<file path="config.mk">
export PLATFORM = ihp-sg13g2
export DESIGN_NAME = seq_scan_ctrl_flat
export DESIGN_NICKNAME = d
export VERILOG_FILES = /design/src/rtl/seq_scan_pkg.sv /design/src/rtl/seq_scan_if.sv /design/src/rtl/seq_match_core.sv /design/src/rtl/seq_scan_ctrl.sv /design/src/flat_wrapper.sv
export SDC_FILE = /design/constraint.sdc
export NUM_CORES = 1
export LEC_CHECK = 0
export ABC_AREA = 1
export ABC_CLOCK_PERIOD_IN_PS = 1560
export BUFFER_PORTS_ARGS = -buffer_cell sg13g2_buf_4
export CORE_MARGIN = 25
export CORE_UTILIZATION = 50
export CTS_CLUSTER_SIZE = 4
export DETAILED_ROUTE_END_ITERATION = 8
export PLACE_DENSITY = 0.75
export SLEW_MARGIN = 20
export SYNTH_ARGS = -nofsm -noshare
export SYNTH_HDL_FRONTEND = slang
export SYNTH_HIERARCHICAL = 1
export SYNTH_SLANG_ARGS = --single-unit
</file>
<file path="constraint.sdc">
create_clock -name clk -period 1.56 [get_ports clk]
set_clock_uncertainty 0.2 [all_clocks]
set_input_delay 0.468 -clock clk [delete_from_list [all_inputs] [get_ports clk]]
set_output_delay 0.468 -clock clk [all_outputs]
set_load 0.1 [all_outputs]
</file>
<file path="src/rtl/seq_scan_pkg.sv">
`default_nettype none
// ============================================================================
//  Module      : seq_scan_pkg
//  Description : Shared types and constants for the serial pattern scanner:
//                controller state encoding and the configuration loaded
//                at reset.
//  Revision    : 1.0 - initial release
// ============================================================================
package seq_scan_pkg;

   // Controller states, explicitly one bit wide
   typedef enum logic [0:0] {
      ST_IDLE  = 1'b0,
      ST_SHIFT = 1'b1
   } state_t;

   // Configuration in force after reset: pattern 1001, full 4-bit length
   localparam logic [3:0]  C_RST_PATTERN = 4'b1001;
   localparam int unsigned C_RST_LEN     = 4;

endpackage
`default_nettype wire

</file>
<file path="src/rtl/seq_scan_if.sv">
`default_nettype none
// ============================================================================
//  Module      : seq_scan_if
//  Description : Word stream handshake between a producer (master) and the
//                scan controller (slave).
//                valid : word offered by the producer
//                data  : word to scan, held stable until accepted
//                ready : controller can accept a word this cycle
//  Revision    : 1.0 - initial release
// ============================================================================
interface seq_scan_if #(
   parameter int WORD_W = 8
) ();
   logic              valid;
   logic [WORD_W-1:0] data;
   logic              ready;

   modport master (output valid, output data, input  ready);
   modport slave  (input  valid, input  data, output ready);
endinterface
`default_nettype wire

</file>
<file path="src/rtl/seq_match_core.sv">
`default_nettype none
// ============================================================================
//  Module      : seq_match_core
//  Description : Overlapping Mealy pattern matcher for one bit per cycle.
//                Keeps the last PAT_W bits (newest at bit 0) and a saturating
//                count of bits seen; raises a registered one-cycle detect the
//                cycle after a matching bit.
//  Ports       : clk, rst_n      clock / async active-low reset
//                bit_valid_i     bit_i carries a new bit this cycle
//                bit_i           incoming bit
//                pattern_i       pattern, bit 0 = most recent bit
//                len_i           pattern length (1..PAT_W, else no match)
//                clear_i         flush history and fill count
//                detect_o        registered match pulse
//  Revision    : 1.0 - initial release
// ============================================================================
module seq_match_core #(
   parameter int PAT_W = 4,
   parameter int LEN_W = $clog2(PAT_W + 1)
) (
   input  wire logic             clk,
   input  wire logic             rst_n,
   input  wire logic             bit_valid_i,
   input  wire logic             bit_i,
   input  wire logic [PAT_W-1:0] pattern_i,
   input  wire logic [LEN_W-1:0] len_i,
   input  wire logic             clear_i,
   output logic                  detect_o
);

   logic [PAT_W-1:0] hist_q, hist_d;
   logic [LEN_W-1:0] fill_q, fill_d;
   logic             det_q,  det_d;

   logic [PAT_W:0]   w_cat;
   logic [PAT_W-1:0] w_window;
   logic [PAT_W:0]   w_mask_ext;
   logic [PAT_W-1:0] w_mask;
   logic [LEN_W:0]   w_seen;
   logic             w_len_ok;
   logic             w_match;

   always_comb begin
      w_cat      = {hist_q, bit_i};
      w_window   = w_cat[PAT_W-1:0];
      // Low len_i bits set; computed one bit wider so len_i == PAT_W works
      w_mask_ext = ((PAT_W+1)'(1) << len_i) - (PAT_W+1)'(1);
      w_mask     = w_mask_ext[PAT_W-1:0];
      // Bits seen including the one arriving now
      w_seen     = {1'b0, fill_q} + (LEN_W+1)'(1);
      w_len_ok   = (len_i != '0) && (len_i <= LEN_W'(PAT_W));
      w_match    = bit_valid_i && w_len_ok && (w_seen >= {1'b0, len_i}) &&
                   (((w_window ^ pattern_i) & w_mask) == '0);

      hist_d = hist_q;
      fill_d = fill_q;
      det_d  = w_match;
      if (clear_i) begin
         hist_d = '0;
         fill_d = '0;
         det_d  = 1'b0;
      end else if (bit_valid_i) begin
         // History survives matches so overlapping occurrences are found
         hist_d = w_window;
         if (fill_q != LEN_W'(PAT_W)) begin
            fill_d = fill_q + LEN_W'(1);
         end
      end
   end

   always_ff @(posedge clk or negedge rst_n) begin
      if (!rst_n) begin
         hist_q <= '0;
         fill_q <= '0;
         det_q  <= 1'b0;
      end else begin
         hist_q <= hist_d;
         fill_q <= fill_d;
         det_q  <= det_d;
      end
   end

   assign detect_o = det_q;

endmodule
`default_nettype wire

</file>
<file path="src/rtl/seq_scan_ctrl.sv">
`default_nettype none
// ============================================================================
//  Module      : seq_scan_ctrl
//  Description : Accepts words over a valid/ready stream, serialises them one
//                bit per clock into seq_match_core, counts matches (saturating)
//                and raises a sticky interrupt at a programmable threshold.
//                Optional macro SEQ_SCAN_LSB_FIRST_EN: serialise LSB first
//                (default MSB first).
//  Ports       : clk, rst_n          clock / async active-low reset
//                in_if (slave)       word stream valid/data/ready
//                cfg_we_i            config strobe, honoured in IDLE only
//                cfg_pattern_i       pattern, bit 0 = most recent bit
//                cfg_len_i           pattern length 1..PAT_W
//                cfg_thresh_i        irq threshold, 0 disables
//                clr_count_i         clears match count and irq
//                busy_o              shifting a word
//                bit_out_o           bit consumed this cycle
//                detect_o            registered match pulse
//                match_count_o       saturating match count
//                irq_o               sticky threshold interrupt
//  Revision    : 1.0 - initial release
// ============================================================================
module seq_scan_ctrl
   import seq_scan_pkg::*;
#(
   parameter int WORD_W = 8,
   parameter int PAT_W  = 4,
   parameter int CNT_W  = 8
) (
   input  wire logic                         clk,
   input  wire logic                         rst_n,
   seq_scan_if.slave                         in_if,
   input  wire logic                         cfg_we_i,
   input  wire logic [PAT_W-1:0]             cfg_pattern_i,
   input  wire logic [$clog2(PAT_W+1)-1:0]   cfg_len_i,
   input  wire logic [CNT_W-1:0]             cfg_thresh_i,
   input  wire logic                         clr_count_i,
   output logic                              busy_o,
   output logic                              bit_out_o,
   output logic                              detect_o,
   output logic [CNT_W-1:0]                  match_count_o,
   output logic                              irq_o
);

   localparam int LEN_W = $clog2(PAT_W + 1);
   localparam int IDX_W = (WORD_W > 1) ? $clog2(WORD_W) : 1;

   state_t             state_q, state_d;
   logic [WORD_W-1:0]  sreg_q,   sreg_d;
   logic [IDX_W-1:0]   idx_q,    idx_d;
   logic [PAT_W-1:0]   pat_q,    pat_d;
   logic [LEN_W-1:0]   len_q,    len_d;
   logic [CNT_W-1:0]   thresh_q, thresh_d;
   logic [CNT_W-1:0]   cnt_q,    cnt_d;
   logic               irq_q,    irq_d;

   logic               w_ready;
   logic               w_last;
   logic               w_accept;
   logic               w_cur_bit;
   logic [WORD_W-1:0]  w_shifted;
   logic               w_cfg_load;
   logic               w_det;
   logic [CNT_W-1:0]   w_cnt_inc;

   assign w_last     = (idx_q == IDX_W'(WORD_W - 1));
   assign w_accept   = in_if.valid && w_ready;
   assign w_cfg_load = cfg_we_i && (state_q == ST_IDLE);

`ifdef SEQ_SCAN_LSB_FIRST_EN
   assign w_cur_bit = sreg_q[0];
   assign w_shifted = sreg_q >> 1;
`else
   assign w_cur_bit = sreg_q[WORD_W-1];
   assign w_shifted = sreg_q << 1;
`endif

   // ---------------- FSM: state register ----------------
   always_ff @(posedge clk or negedge rst_n) begin
      if (!rst_n) begin
         state_q <= ST_IDLE;
      end else begin
         state_q <= state_d;
      end
   end

   // ---------------- FSM: next state ----------------
   always_comb begin
      state_d = state_q;
      case (state_q)
         ST_IDLE:  if (w_accept)            state_d = ST_SHIFT;
         ST_SHIFT: if (w_last && !w_accept) state_d = ST_IDLE;
         default:                           state_d = ST_IDLE;
      endcase
   end

   // ---------------- FSM: outputs ----------------
   always_comb begin
      w_ready   = 1'b0;
      busy_o    = 1'b0;
      bit_out_o = 1'b0;
      case (state_q)
         ST_IDLE:  w_ready = 1'b1;
         ST_SHIFT: begin
            // Ready on the last bit lets the next word follow with no gap
            w_ready   = w_last;
            busy_o    = 1'b1;
            bit_out_o = w_cur_bit;
         end
         default:  w_ready = 1'b0;
      endcase
   end

   assign in_if.ready = w_ready;

   // ---------------- Datapath next-state ----------------
   always_comb begin
      sreg_d   = sreg_q;
      idx_d    = idx_q;
      pat_d    = pat_q;
      len_d    = len_q;
      thresh_d = thresh_q;
      cnt_d    = cnt_q;
      irq_d    = irq_q;
      w_cnt_inc = cnt_q + CNT_W'(1);

      if (w_accept) begin
         sreg_d = in_if.data;
         idx_d  = '0;
      end else if (state_q == ST_SHIFT) begin
         sreg_d = w_shifted;
         idx_d  = idx_q + IDX_W'(1);
      end

      if (w_cfg_load) begin
         pat_d    = cfg_pattern_i;
         len_d    = cfg_len_i;
         thresh_d = cfg_thresh_i;
      end

      // Clear wins over a coincident detect, which still counts as one
      if (clr_count_i) begin
         cnt_d = {{(CNT_W-1){1'b0}}, w_det};
         irq_d = 1'b0;
      end else if (w_det && (cnt_q != '1)) begin
         cnt_d = w_cnt_inc;
         if ((thresh_q != '0) && (w_cnt_inc == thresh_q)) begin
            irq_d = 1'b1;
         end
      end
   end

   always_ff @(posedge clk or negedge rst_n) begin
      if (!rst_n) begin
         sreg_q   <= '0;
         idx_q    <= '0;
         pat_q    <= PAT_W'(C_RST_PATTERN);
         len_q    <= LEN_W'(C_RST_LEN);
         thresh_q <= '0;
         cnt_q    <= '0;
         irq_q    <= 1'b0;
      end else begin
         sreg_q   <= sreg_d;
         idx_q    <= idx_d;
         pat_q    <= pat_d;
         len_q    <= len_d;
         thresh_q <= thresh_d;
         cnt_q    <= cnt_d;
         irq_q    <= irq_d;
      end
   end

   seq_match_core #(
      .PAT_W (PAT_W),
      .LEN_W (LEN_W)
   ) u_match (
      .clk         (clk),
      .rst_n       (rst_n),
      .bit_valid_i (state_q == ST_SHIFT),
      .bit_i       (w_cur_bit),
      .pattern_i   (pat_q),
      .len_i       (len_q),
      .clear_i     (w_cfg_load),
      .detect_o    (w_det)
   );

   assign detect_o      = w_det;
   assign match_count_o = cnt_q;
   assign irq_o         = irq_q;

endmodule
`default_nettype wire

</file>
<file path="src/flat_wrapper.sv">
// flat-port wrapper written by rule: the top's interface ports become plain ports
module seq_scan_ctrl_flat import seq_scan_pkg::*;
#(
   parameter int WORD_W = 8,
   parameter int PAT_W  = 4,
   parameter int CNT_W  = 8
)
  (clk, rst_n, cfg_we_i, cfg_pattern_i, cfg_len_i, cfg_thresh_i, clr_count_i, busy_o, bit_out_o, detect_o, match_count_o, irq_o, in_if_valid, in_if_data, in_if_ready);
  seq_scan_if #(.WORD_W(WORD_W)) in_if_i ();
  input  wire logic clk;
  input  wire logic rst_n;
  input  wire logic cfg_we_i;
  input  wire logic [PAT_W-1:0] cfg_pattern_i;
  input  wire logic [$clog2(PAT_W+1)-1:0] cfg_len_i;
  input  wire logic [CNT_W-1:0] cfg_thresh_i;
  input  wire logic clr_count_i;
  output logic busy_o;
  output logic bit_out_o;
  output logic detect_o;
  output logic [CNT_W-1:0] match_count_o;
  output logic irq_o;
  input wire logic [$bits(in_if_i.valid)-1:0] in_if_valid;
  input wire logic [$bits(in_if_i.data)-1:0] in_if_data;
  output wire logic [$bits(in_if_i.ready)-1:0] in_if_ready;
  assign in_if_i.valid = in_if_valid;
  assign in_if_i.data = in_if_data;
  assign in_if_ready = in_if_i.ready;
  seq_scan_ctrl #(.WORD_W(WORD_W), .PAT_W(PAT_W), .CNT_W(CNT_W)) u_core (.clk(clk), .rst_n(rst_n), .in_if(in_if_i), .cfg_we_i(cfg_we_i), .cfg_pattern_i(cfg_pattern_i), .cfg_len_i(cfg_len_i), .cfg_thresh_i(cfg_thresh_i), .clr_count_i(clr_count_i), .busy_o(busy_o), .bit_out_o(bit_out_o), .detect_o(detect_o), .match_count_o(match_count_o), .irq_o(irq_o));
endmodule
</file>
==> summary.txt, run 1 <==
Place
  – Routability cong.: 0.507
  – Count of port buffers added during placement: 40
  – Worst slack at placement: 0.142 ns
  – Inst Count DP: 310
  – Hpwl dp: between 5000 and 6000 um
  – Post-place instance area: around 4600 um2

Synth
  – Distinct cell type count after synthesis: 22
  – Share of synthesized area occupied by flip-flops and latches: 0.532
  – Synthesized cell area: 3960 um2
  – Syn Area/Cell: about 15 um2
  – Synthesis Warnings: 5
  – Flip-flop and latch count after synthesis: between 40 and 50
  – Syn nets: 288
  – Gate count of the mapped netlist: 260

CTS
  – Number of buffers on the longest clock path: 2
  – Number of clock buffers inserted by TritonCTS: 9
  – Hold buffers post-CTS: 0
  – Library cell used as clock root buffer: sg13g2_buf_4
  – CTS tree: built
  – Insertion delay to the later sink of the worst-skew pair: around 0.23 ns
  – Maximum level of the CTS H-tree: 3
  – Number of clock sinks: 43
  – Clock slew at the register clock pins of the worst setup and hold paths: about 0.05 ns

STA
  – Maximum clock rate: 672 MHz
  – Setup TNS: 0 ns
  – Part of the cycle the worst path needs: 0.953
  – Max-slew violation count: 0
  – Final count of negative-setup-slack endpoints: 0
  – Worst slew pin tran: around 0.24 ns
  – Number of max-fanout violations in the final report: 0
  – Slack of the critical path: 0.0728 ns
  – Unrepaired setup endpoints after global routing: yes
  – Remaining max-slew budget at the tightest pin: 0.903
  – Number of endpoints with negative hold slack in the final report: 0
  – Fin crit period: roughly 1.5 ns
  – Worst Hold Margin: 0.0939 ns

Global route
  – Overall routing resource usage: 0.0516
  – Antenna violations before repair: 0
  – Maximum number of pins on one net before global-route repair: 9
  – Via count of the first global-routing pass: between 1500 and 2000
  – Congestion Overflow GR: 0
  – Wire length of the first global-routing pass: about 11000 um

Die
  – Site Rows: 23
  – Width of the die: between 100 and 150 um
  – Die Y-Extent: between 100 and 150 um
  – Core area: between 7000 and 8000 um2
  – Die area: about 19000 um2
  – Io pins: 41
  – Effective utilization at floorplan: 0.516
  – TAP cells: 0

Detailed routing
  – Wire length after detailed routing: between 6000 and 7000 um
  – Vias per inst: roughly 5.4
  – Routed vias: approximately 1800
  – Detailed-route DRC error count: 0
  – Final antenna-violating net count: 0
  – Detailed-route wire length per cell: between 20 and 25 um
  – Count of routing violations after the opening detailed-route iteration: between 100 and 150
  – Pre-antenna DRT Iters: 4

Cells and area
  – Number of nets in the final layout: around 350
  – Non-Filler Instances: around 330
  – Core Util, Final: 0.631
  – Post-synthesis to final-layout area growth: 22.3%
  – Post-Layout Inst Area: 4850 um2
  – N_diodes: 0
  – Number of filler instances in the final layout: about 400
  – Share of post-route cells with drive strength above 1: 0.222

Pwr
  – Power per cell area: 792 nW/um2
  – Fraction of power consumed by sequential logic: 0.586
  – Reported net switching power: 1.09 mW
  – Internal power: about 2.7 mW
  – P_leak: a little over 200 nW
  – Part of the power in the clock network: 0.127
  – Switching Share: 0.285
  – Worst IR drop on VDD: roughly 11 mV
  – Total chip power: roughly 3.8 mW
  – Combinational group share of total power: 0.287

Worst setup path
  – Type of element capturing the critical path: output port
  – Worst EP required: 0.89 ns
  – Peak fanout along the critical path: 3
  – Slowest cell on the critical path: sg13g2_dfrbpq_2
  – Delay of the slowest cell on the worst path: 0.20 ns
  – Cells along the critical path: nand2_2 > o21ai_1 > buf_8
  – Start-to-end type of the worst setup path: reg -> out
  – Data arrival time of the critical path: around 0.82 ns
  – Startpoint type of the worst setup path: flop

Job
  – Max-cap viol count: 0

Min path
  – Path category of the worst min-delay check: reg -> reg

Outcome
  – Outcome: finished clean
sequential cells by signal, summed over array words and instances (netlist names):
name	count
u_core/pat_q	4
u_core/state_q	1
u_core/match_count_o	8
u_core/u_match/fill_q	3
u_core/u_match/hist_q	3
u_core/u_match/detect_o	1
u_core/thresh_q	8
u_core/len_q	3
u_core/sreg_q	8
u_core/idx_q	3
u_core/irq_o	1
layout by cell type, fill, tap and decap left out, drive strengths merged:
master  instances
buf            67
nand2          51
inv            45
dfrbpq         43
o21ai          26
nor2           25
nand3          15
a21oi          11
a22oi           9
xnor2           9
mux2            7
nand2b          7
nor3            6
nor2b           4
nand4           3
and2            1
critical path: cells and delay by family, from the launching register on:
family,cells,cell delay [ns]
and+or+nand+nor,1,0.06
buffers and inverters,1,0.16
AOI/OAI and AO/OA,1,0.18
DFF,1,0.20
power groups by stage:
stage          Sequential, mW  Clock, mW  Combinational [mW]
6_report                 2.25      0.487                1.10
5_1_grt                  2.28      0.548                1.23
4_1_cts                  2.24      0.508                1.09
3_5_place_dp             2.26          0                1.07
3_3_place_gp             2.25          0                1.04
2_1_floorplan            2.27          0               0.750
layer usage:
metal	wire, um	GRT usage	share of wire
Metal5	0	0	0
Metal4	86	0	0.012
Metal3	2930	0.0764	0.42
Metal2	3980	0.137	0.57
timing repair:
item | CTS | global route
setup buffers | 1 | 2
cloned | 0 | 0
endpoints found under the hold margin | 0 | 0
pin swaps | 1 | 2
setup endpoints to repair | 1 | 1
resized for setup | 1 | 2
final cells by class:
cell class	count	area, um2	share of cell area
clock buffers	11	145	0.0299
clock inverters	5	27.2	0.00561
inverters	40	223	0.0460
multi-input cells	174	1620	0.334
flip-flops and latches	43	2120	0.438
repair buffers	56	709	0.146
synth_stat cells:
cell,number,area share
sg13g2_xnor2_1,9,0.033
sg13g2_inv_1,38,0.052
sg13g2_nand2_2,1,0.0027
sg13g2_a22oi_1,9,0.025
sg13g2_nor2b_1,3,0.0069
sg13g2_o21ai_1,26,0.060
sg13g2_mux2_1,7,0.032
sg13g2_a21oi_1,11,0.025
sg13g2_nand4_1,3,0.0082
sg13g2_nor2_1,22,0.040
sg13g2_dfrbpq_1,43,0.53
sg13g2_nand3_1,15,0.034
sg13g2_nand2_1,50,0.092
sg13g2_inv_2,2,0.0037
sg13g2_nor2b_2,1,0.0032
sg13g2_buf_1,3,0.0055
sg13g2_nor3_1,4,0.0092
sg13g2_nor3_2,2,0.0082
sg13g2_nand2b_1,6,0.014
sg13g2_nor2_2,3,0.0082
sg13g2_and2_1,1,0.0023
sg13g2_nand2b_2,1,0.0037
kinds of logic (layout without fill, tap and decap cells):
group / count (synthesis) / in the layout / synth area share
AND/OR/NAND/NOR: 112 / 112 / 0.233
AO/OA/AOI/OAI: 46 / 46 / 0.109
flip-flops: 43 / 43 / 0.532
buffers and inverters: 43 / 112 / 0.0614
XOR/XNOR: 9 / 9 / 0.0330
multiplexers: 7 / 7 / 0.0321
final timing paths:
kind,cells after the start,start,end,slack (ns)
max,3,u_core/idx_q[1]$_DFFE_PN0P_,in_if_ready,0.07
min,2,u_core/pat_q[0]$_DFFE_PN1P_,u_core/pat_q[0]$_DFFE_PN1P_,0.09
max reg2reg,8,u_core/match_count_o[0]$_DFFE_PN0P_,u_core/match_count_o[1]$_DFFE_PN0P_,0.18
min reg2reg,2,u_core/pat_q[0]$_DFFE_PN1P_,u_core/pat_q[0]$_DFFE_PN1P_,0.09
max in group asynchronous,3,rst_n,u_core/match_count_o[6]$_DFFE_PN0P_,0.60
min in group asynchronous,1,rst_n,u_core/sreg_q[1]$_DFFE_PN0P_,0.25
(Power assumes the default switching activity.)
==> run 2, diff against run 1 <==
--- a/config.mk
+++ b/config.mk
@@ -8,11 +8,13 @@
 export ABC_AREA = 1
 export ABC_CLOCK_PERIOD_IN_PS = 1560
 export BUFFER_PORTS_ARGS = -buffer_cell sg13g2_buf_4
+export CELL_PAD_IN_SITES_DETAIL_PLACEMENT = 0
+export CELL_PAD_IN_SITES_GLOBAL_PLACEMENT = 1
 export CORE_MARGIN = 25
-export CORE_UTILIZATION = 50
+export CORE_UTILIZATION = 44
 export CTS_CLUSTER_SIZE = 4
 export DETAILED_ROUTE_END_ITERATION = 8
-export PLACE_DENSITY = 0.75
+export PLACE_DENSITY = 0.83
 export SLEW_MARGIN = 20
 export SYNTH_ARGS = -nofsm -noshare
 export SYNTH_HDL_FRONTEND = slang
==> run 2 against run 1 <==
  * Sequential power hardly changed
  * First-iteration DRC count decreased by 35%
  * Critical endpoint unchanged
  * Utilization is 6.3 points lower
  * Largest cell class unchanged
  * Via count decreased by 0.45%
  * Clock-buffer cell count stayed put
  * Clock power decreased by 1%
  * Critical path depth did not move
  * Hold slack improved by 0.0028 ns
  * Register-to-register slack about the same
  * Combinational power about the same
  * Sequential cell count is the same
  * Fmax grew 0.37%
  * Largest power group unchanged
==> summary.txt, run 2 (synthesis gave the netlist of run 1 again) <==
CTS
  – Number of buffers on the longest clock path: 2 (unchanged)
  – Library cell used as clock root buffer: sg13g2_buf_4
  – Number of clock buffers inserted by TritonCTS: 9 (unchanged)
  – Maximum level of the CTS H-tree: 3 (unchanged)
  – CTS tree: built
  – Clock slew at the register clock pins of the worst setup and hold paths: 0.04 ns (about the same)
  – Number of clock sinks: 43 (unchanged)
  – Insertion delay to the later sink of the worst-skew pair: 0.23 ns (about the same)

STA
  – Unrepaired setup endpoints after global routing: no
  – Fin crit period: 1.48 ns (-0.00549 ns)
  – Number of max-fanout violations in the final report: 0 (unchanged)
  – Number of endpoints with negative hold slack in the final report: 0 (unchanged)
  – Max-slew violation count: 0 (unchanged)
  – Remaining max-slew budget at the tightest pin: 0.909 (+0.00572)
  – Slack of the critical path: 0.0783 ns (+0.00549 ns)
  – Worst slew pin tran: 0.229 ns (-0.0144 ns)
  – Part of the cycle the worst path needs: 0.950 (-0.00352)
  – Final count of negative-setup-slack endpoints: 0 (unchanged)
  – Maximum clock rate: 675 MHz (+0.37%)

Worst setup path
  – Type of element capturing the critical path: output port
  – CP top delay family: flip-flops
  – Data arrival time of the critical path: 0.81 ns (about the same)
  – Delay of the slowest cell on the worst path: 0.20 ns (about the same)
  – Start-to-end type of the worst setup path: reg -> out
  – Bufs and invs on worst path: 1 (unchanged)
  – Critical path launch point: u_core/idx_q[1]$_DFFE_PN0P_
  – Worst EP required: 0.89 ns (about the same)
  – Peak fanout along the critical path: 3 (unchanged)
  – Cells along the critical path: nand2_2 > o21ai_1 > buf_8
  – Startpoint type of the worst setup path: flop
  – Slowest cell on the critical path: sg13g2_dfrbpq_2
  – Critical R2R Launch: u_core/match_count_o[0]$_DFFE_PN0P_

Detailed routing
  – Detailed-route wire length per cell: 21.1 um (-0.74%)
  – Vias per inst: 5.42 (-0.45%)
  – Routed vias: 1784 (-0.45%)
  – Final antenna-violating net count: 0 (unchanged)
  – Pre-antenna DRT Iters: 4 (unchanged)
  – Wire length after detailed routing: 6940 um (-0.74%)
  – Detailed-route DRC error count: 0 (unchanged)
  – Count of routing violations after the opening detailed-route iteration: 82 (-35%)

Pwr
  – P_leak: 253 nW (+22%)
  – Worst IR drop on VDD: 5.84 mV (-46%)
  – Total chip power: 3.81 mW (-0.68%)
  – Power per cell area: 786 nW/um2 (-0.68%)

Cells and area
  – Post-Layout Inst Area: 4850 um2 (unchanged)
  – N_diodes: 0 (unchanged)
  – Share of post-route cells with drive strength above 1: 0.222 (unchanged)
  – Number of nets in the final layout: 352 (unchanged)
  – Number of filler instances in the final layout: 502 (+27%)
  – Post-synthesis to final-layout area growth: 22.3% (unchanged)
  – Commonest cells after routing, fill and taps aside: 48 x sg13g2_buf_4, 48 x sg13g2_nand2_1, 42 x sg13g2_inv_1

Die
  – Core area: 8530 um2 (+11%)
  – Io pins: 41 (unchanged)
  – Width of the die: 145 um (+4.2%)
  – TAP cells: 0 (unchanged)
  – Die area: 21000 um2 (+8.6%)
  – Site Rows: 24 (+4.3%)
  – Effective utilization at floorplan: 0.464 (-0.0518)
  – Die Y-Extent: 145 um (+4.2%)

Global route
  – Maximum number of pins on one net before global-route repair: 9 (unchanged)
  – Via count of the first global-routing pass: 1945 (+6.8%)
  – Overall routing resource usage: 0.0490 (-0.00255)
  – Wire length of the first global-routing pass: 11700 um (+4.3%)
  – Congestion Overflow GR: 0 (unchanged)
  – Antenna violations before repair: 0 (unchanged)

Place
  – Count of port buffers added during placement: 40 (unchanged)
  – Routability cong.: 0.511 (+0.79%)
  – Worst slack at placement: 0.154 ns (+0.0122 ns)
  – Hpwl dp: 5640 um (+0.80%)
  – Post-place instance area: 4640 um2 (unchanged)

Min path
  – Path category of the worst min-delay check: reg -> reg
  – Worst hold start: u_core/len_q[2]$_DFFE_PN1P_

Job
  – Max-cap viol count: 0 (unchanged)

Outcome
  – Outcome: finished clean
run 2: cell counts in the layout (fill, tap and decap cells not counted):
No cell type changed its count.
run 2: where the power goes:
group	total [mW]	internal, mW	switching (mW)
clock	0.481	0.236	0.245
combinational	1.08	0.468	0.616
sequential	2.25	2.04	0.207
run 2: worst reg2reg max path: cells and delay by family (launching register included):
family           cells  stage delay [ns]
AO/OA/AOI/OAI        1             0.04
AND/OR/NAND/NOR      7             0.77
flip-flops           1             0.24
run 2: routing by layer:
layer / wire (um) / track usage / vias to the layer above
Metal5: 0 / 0 / -
Metal4: 20 / 0 / 0
Metal3: 3320 / 0.0809 / 6
Metal2: 3610 / 0.119 / 769
Metal1: - / - / 1009
run 2: path summary, 6_finish.rpt:
| kind | endpoint | slack [ns] | depth (start not counted) |
|---|---|---|---|
| min reg2reg | u_core/len_q[2]$_DFFE_PN1P_ | 0.1 | 2 |
| max | in_if_ready | 0.08 | 3 |
| min in group asynchronous | u_core/sreg_q[4]$_DFFE_PN0P_ | 0.24 | 1 |
| max in group asynchronous | u_core/u_match/fill_q[0]$_DFFE_PN0P_ | 0.57 | 3 |
| min | u_core/len_q[2]$_DFFE_PN1P_ | 0.1 | 2 |
| max reg2reg | u_core/match_count_o[4]$_DFFE_PN0P_ | 0.19 | 8 |
run 2: through the flow:
stage / cells / utilization / TNS, ns / hold WS, ns
floorplan: 260 / - / -2.89 / 0.0679
global route: 329 / 0.568 / 0 / 0.125
global placement: 310 / 0.544 / 0 / 0.0827
CTS: 327 / 0.566 / 0 / 0.0989
detailed placement: 310 / 0.544 / 0 / 0.0855
finish: 329 / 0.568 / 0 / 0.0967
run 2: layout make-up:
class,instances,area [um2],area share
flip-flops and latches,43,2120,0.438
multi-input cells,174,1620,0.334
repair buffers,56,709,0.146
inverters,40,223,0.0460
clock buffers,11,145,0.0299
clock inverters,5,27.2,0.00561
run 2: repair_timing:
| action | in CTS | in global routing |
|---|---|---|
| setup endpoints to repair | 1 | 1 |
| pin swaps | 1 | 2 |
| hold buffers | 0 | 0 |
| setup buffers | 1 | 2 |
| gates resized for setup | 1 | 2 |
==> run 3, diff against run 2 <==
--- a/config.mk
+++ b/config.mk
@@ -5,17 +5,16 @@
 export SDC_FILE = /design/constraint.sdc
 export NUM_CORES = 1
 export LEC_CHECK = 0
-export ABC_AREA = 1
 export ABC_CLOCK_PERIOD_IN_PS = 1560
 export BUFFER_PORTS_ARGS = -buffer_cell sg13g2_buf_4
+export CAP_MARGIN = 25
 export CELL_PAD_IN_SITES_DETAIL_PLACEMENT = 0
 export CELL_PAD_IN_SITES_GLOBAL_PLACEMENT = 1
 export CORE_MARGIN = 25
-export CORE_UTILIZATION = 44
+export CORE_UTILIZATION = 45
 export CTS_CLUSTER_SIZE = 4
 export DETAILED_ROUTE_END_ITERATION = 8
-export PLACE_DENSITY = 0.83
-export SLEW_MARGIN = 20
+export PLACE_DENSITY = 0.82
 export SYNTH_ARGS = -nofsm -noshare
 export SYNTH_HDL_FRONTEND = slang
 export SYNTH_HIERARCHICAL = 1
==> run 3 against run 2 <==
  * Utilization is 0.62 points higher
  * Largest power group unchanged
  * Power is 0.65% lower
  * Clock-buffer cell count is 2 lower
  * Design area is 0.45% lower
  * Register-to-register slack hardly changed
  * Setup slack better by 0.026 ns
  * Largest cell class unchanged
  * Sequential power hardly changed
  * Final cell count is 12% lower
==> summary.txt, run 3 <==
STA
  – Number of max-fanout violations in the final report: 0 (unchanged)
  – Number of endpoints with negative hold slack in the final report: 0 (unchanged)
  – Remaining max-slew budget at the tightest pin: 0.874 (-0.0354)
  – Slack of the critical path: 0.105 ns (+0.0265 ns)
  – Setup TNS: 0 ns (unchanged)
  – Max-slew violation count: 0 (unchanged)
  – Maximum clock rate: 687 MHz (+1.8%)
  – Unrepaired setup endpoints after global routing: no
  – Final count of negative-setup-slack endpoints: 0 (unchanged)
  – Worst slew pin tran: 0.317 ns (+0.0887 ns)
  – Part of the cycle the worst path needs: 0.933 (-0.0170)
  – Fin crit period: 1.46 ns (-0.0265 ns)

Synth
  – Xor/xnor cell area share of the yosys netlist: 0.0702 (+0.0372)
  – Synthesis Warnings: 5 (unchanged)
  – Synth area leader: sg13g2_dfrbpq_1
  – Largest family of logic cells by synthesized area: simple AND/OR/NAND/NOR gates
  – Top cells by instance count after synthesis: 43 x sg13g2_dfrbpq_1, 27 x sg13g2_nand2_1, 14 x sg13g2_a21oi_1, 14 x sg13g2_nor2_1
  – Largest cells by area after synthesis: sg13g2_dfrbpq_1 54%, sg13g2_mux2_1 5.5%, sg13g2_nand2_1 5.0%
  – Area share of the largest cell type after synthesis: 0.536 (+0.00442)
  – Distinct cell type count after synthesis: 30 (+36%)
  – Synthesized cell area: 3930 um2 (-0.82%)
  – Share of synthesized area occupied by flip-flops and latches: 0.536 (+0.00442)
  – Flip-flop and latch count after synthesis: 43 (unchanged)
  – Share of the synthesized area in compound gates (AO/OA/AOI/OAI): 0.0960 (-0.0134)
  – Syn Area/Cell: 17.9 um2 (+18%)
  – Syn nets: 247 (-14%)
  – Most common cell in the synthesized netlist: sg13g2_dfrbpq_1
  – Multiplexer fraction of the synthesized cell area: 0.0554 (+0.0234)
  – Gate count of the mapped netlist: 219 (-16%)
  – Post-synthesis share of cell area spent on and, or, nand and nor gates: 0.208 (-0.0244)
  – Top flip-flop cell by instance count after synthesis: sg13g2_dfrbpq_1

Global route
  – Antenna violations before repair: 0 (unchanged)
  – Congestion Overflow GR: 0 (unchanged)
  – Maximum number of pins on one net before global-route repair: 9 (unchanged)
  – Overall routing resource usage: 0.0526 (+0.00354)
  – Wire length of the first global-routing pass: 11500 um (-1.5%)
  – Via count of the first global-routing pass: 1786 (-8.2%)

Place
  – Hpwl dp: 5570 um (-1.2%)
  – Count of port buffers added during placement: 40 (unchanged)
  – Inst Count DP: 273 (-12%)
  – Post-place instance area: 4650 um2 (+0.23%)
  – Routability cong.: 0.485 (-5.1%)
  – Worst slack at placement: 0.0774 ns (-0.0770 ns)

Detailed routing
  – Final antenna-violating net count: 0 (unchanged)
  – Detailed-route DRC error count: 0 (unchanged)
  – Pre-antenna DRT Iters: 4 (unchanged)
  – Count of routing violations after the opening detailed-route iteration: 111 (+35%)
  – Routed vias: 1731 (-3.0%)
  – Wire length after detailed routing: 7300 um (+5.1%)
  – Detailed-route wire length per cell: 25.4 um (+20%)
  – Vias per inst: 6.01 (+11%)

Worst setup path
  – Start-to-end type of the worst setup path: reg -> out
  – Peak fanout along the critical path: 8 (+5)
  – Cells along the critical path: buf_1 > buf_4
  – Type of element capturing the critical path: output port
  – Bufs and invs on worst path: 2 (+1)
  – CP top delay family: buffers and inverters
  – Startpoint type of the worst setup path: flop
  – Data arrival time of the critical path: 0.79 ns (-0.02 ns)
  – Slowest cell on the critical path: sg13g2_dfrbpq_2
  – Delay of the slowest cell on the worst path: 0.24 ns (+0.04 ns)
  – Worst EP required: 0.89 ns (about the same)

Die
  – TAP cells: 0 (unchanged)
  – Effective utilization at floorplan: 0.468 (+0.00333)
  – Die area: 20600 um2 (-2.0%)
  – Width of the die: 143 um (-1.0%)
  – Core area: 8400 um2 (-1.5%)
  – Site Rows: 24 (unchanged)
  – Io pins: 41 (unchanged)
  – Die Y-Extent: 143 um (-1.0%)

Cells and area
  – Number of nets in the final layout: 313 (-11%)
  – Post-Layout Inst Area: 4830 um2 (-0.45%)
  – Non-Filler Instances: 288 (-12%)
  – Share of post-route cells with drive strength above 1: 0.253 (+0.0316)
  – Most common library cell in the layout ignoring fill and taps: sg13g2_buf_4
  – N_diodes: 0 (unchanged)
  – Commonest cells after routing, fill and taps aside: 50 x sg13g2_buf_4, 36 x sg13g2_dfrbpq_1, 26 x sg13g2_nand2_1
  – Post-synthesis to final-layout area growth: 22.8%
  – Core Util, Final: 0.574 (+0.00624)
  – Number of filler instances in the final layout: 458 (-8.8%)

CTS
  – Library cell used as clock root buffer: sg13g2_buf_4
  – Number of buffers on the longest clock path: 2 (unchanged)
  – Insertion delay to the later sink of the worst-skew pair: 0.24 ns (about the same)
  – CTS tree: built
  – Clock slew at the register clock pins of the worst setup and hold paths: 0.04 ns (about the same)
  – Maximum level of the CTS H-tree: 3 (unchanged)
  – Number of clock buffers inserted by TritonCTS: 9 (unchanged)
  – Number of clock sinks: 43 (unchanged)
  – Hold buffers post-CTS: 0 (unchanged)

Pwr
  – Power per cell area: 785 nW/um2 (-0.20%)
  – P_leak: 251 nW (-0.70%)
  – Worst IR drop on VDD: 6.51 mV (+11%)

Min path
  – Path category of the worst min-delay check: reg -> reg

Outcome
  – Outcome: finished clean

Job
  – Max-cap viol count: 0 (unchanged)
## run 3: cell count changes in the layout (fill, tap and decap cells not counted), moves of 5 or more
cell             delta
sg13g2_inv_1       -25
sg13g2_xor2_1      +10
sg13g2_mux2_1       +5
sg13g2_nand3_1      -6
sg13g2_o21ai_1     -17
sg13g2_nand3b_1     +6
sg13g2_nand2_1     -22
sg13g2_nor2_1       -8
sg13g2_nor4_1       +5
## run 3: worst paths after layout
kind | start | end | slack, ns | depth (start not counted)
setup reg to reg | u_core/match_count_o[1]$_DFFE_PN0P_ | u_core/match_count_o[4]$_DFFE_PN0P_ | 0.20 | 5
setup / recovery | u_core/state_q$_DFF_PN0_ | busy_o | 0.10 | 2
max in group asynchronous | rst_n | u_core/u_match/fill_q[0]$_DFFE_PN0P_ | 0.60 | 3
min in group asynchronous | rst_n | u_core/match_count_o[5]$_DFFE_PN0P_ | 0.24 | 1
hold reg to reg | u_core/sreg_q[3]$_DFFE_PN0P_ | u_core/sreg_q[4]$_DFFE_PN0P_ | 0.09 | 2
hold / removal | u_core/sreg_q[3]$_DFFE_PN0P_ | u_core/sreg_q[4]$_DFFE_PN0P_ | 0.09 | 2
## run 3: cells by family after synthesis
kind of cell | count (synthesis)
flops | 43
buf+inv | 19
compound gates | 37
mux | 12
xor+xnor | 19
simple gates | 89
## run 3: report_power, final
group	internal, mW	total (mW)	switching (mW)
clock	0.222	0.481	0.259
sequential	2.04	2.28	0.241
combinational	0.494	1.03	0.534
## run 3: stage by stage
step | power (mW) | hold WS (ns)
6_report | 3.79 | 0.0900
5_1_grt | 3.99 | 0.109
4_1_cts | 3.79 | 0.0908
3_5_place_dp | 3.32 | 0.0775
3_3_place_gp | 3.29 | 0.0771
2_1_floorplan | 3.02 | 0.0670
## run 3: area by class of cell
type | count | area, um2 | area share
sequential | 43 | 2120 | 0.439
clock buffer | 9 | 131 | 0.0271
multi-input combinational | 157 | 1690 | 0.351
inverter | 12 | 65.3 | 0.0135
timing repair buffer | 62 | 789 | 0.164
clock inverter | 5 | 27.2 | 0.00564
## run 3: repair_timing
item	in CTS	in global routing
gates resized for setup	0	1
setup buffers	0	1
setup endpoints to repair	0	1
## run 3: per-layer routing
layer   part of all wire  global-route usage  wire (um)
Metal2              0.55               0.137       4030
Metal4             0.010                   0         76
Metal5                 0                   0          0
Metal3              0.44              0.0800       3200
## run 3: worst reg2reg max path, stage delays in order (launching register included)
cell	delay, ns
sg13g2_dfrbpq_2	0.24
sg13g2_and3_2	0.19
sg13g2_nand4_1	0.30
sg13g2_nand4_1	0.14
sg13g2_xor2_1	0.13
sg13g2_nor2_1	0.04
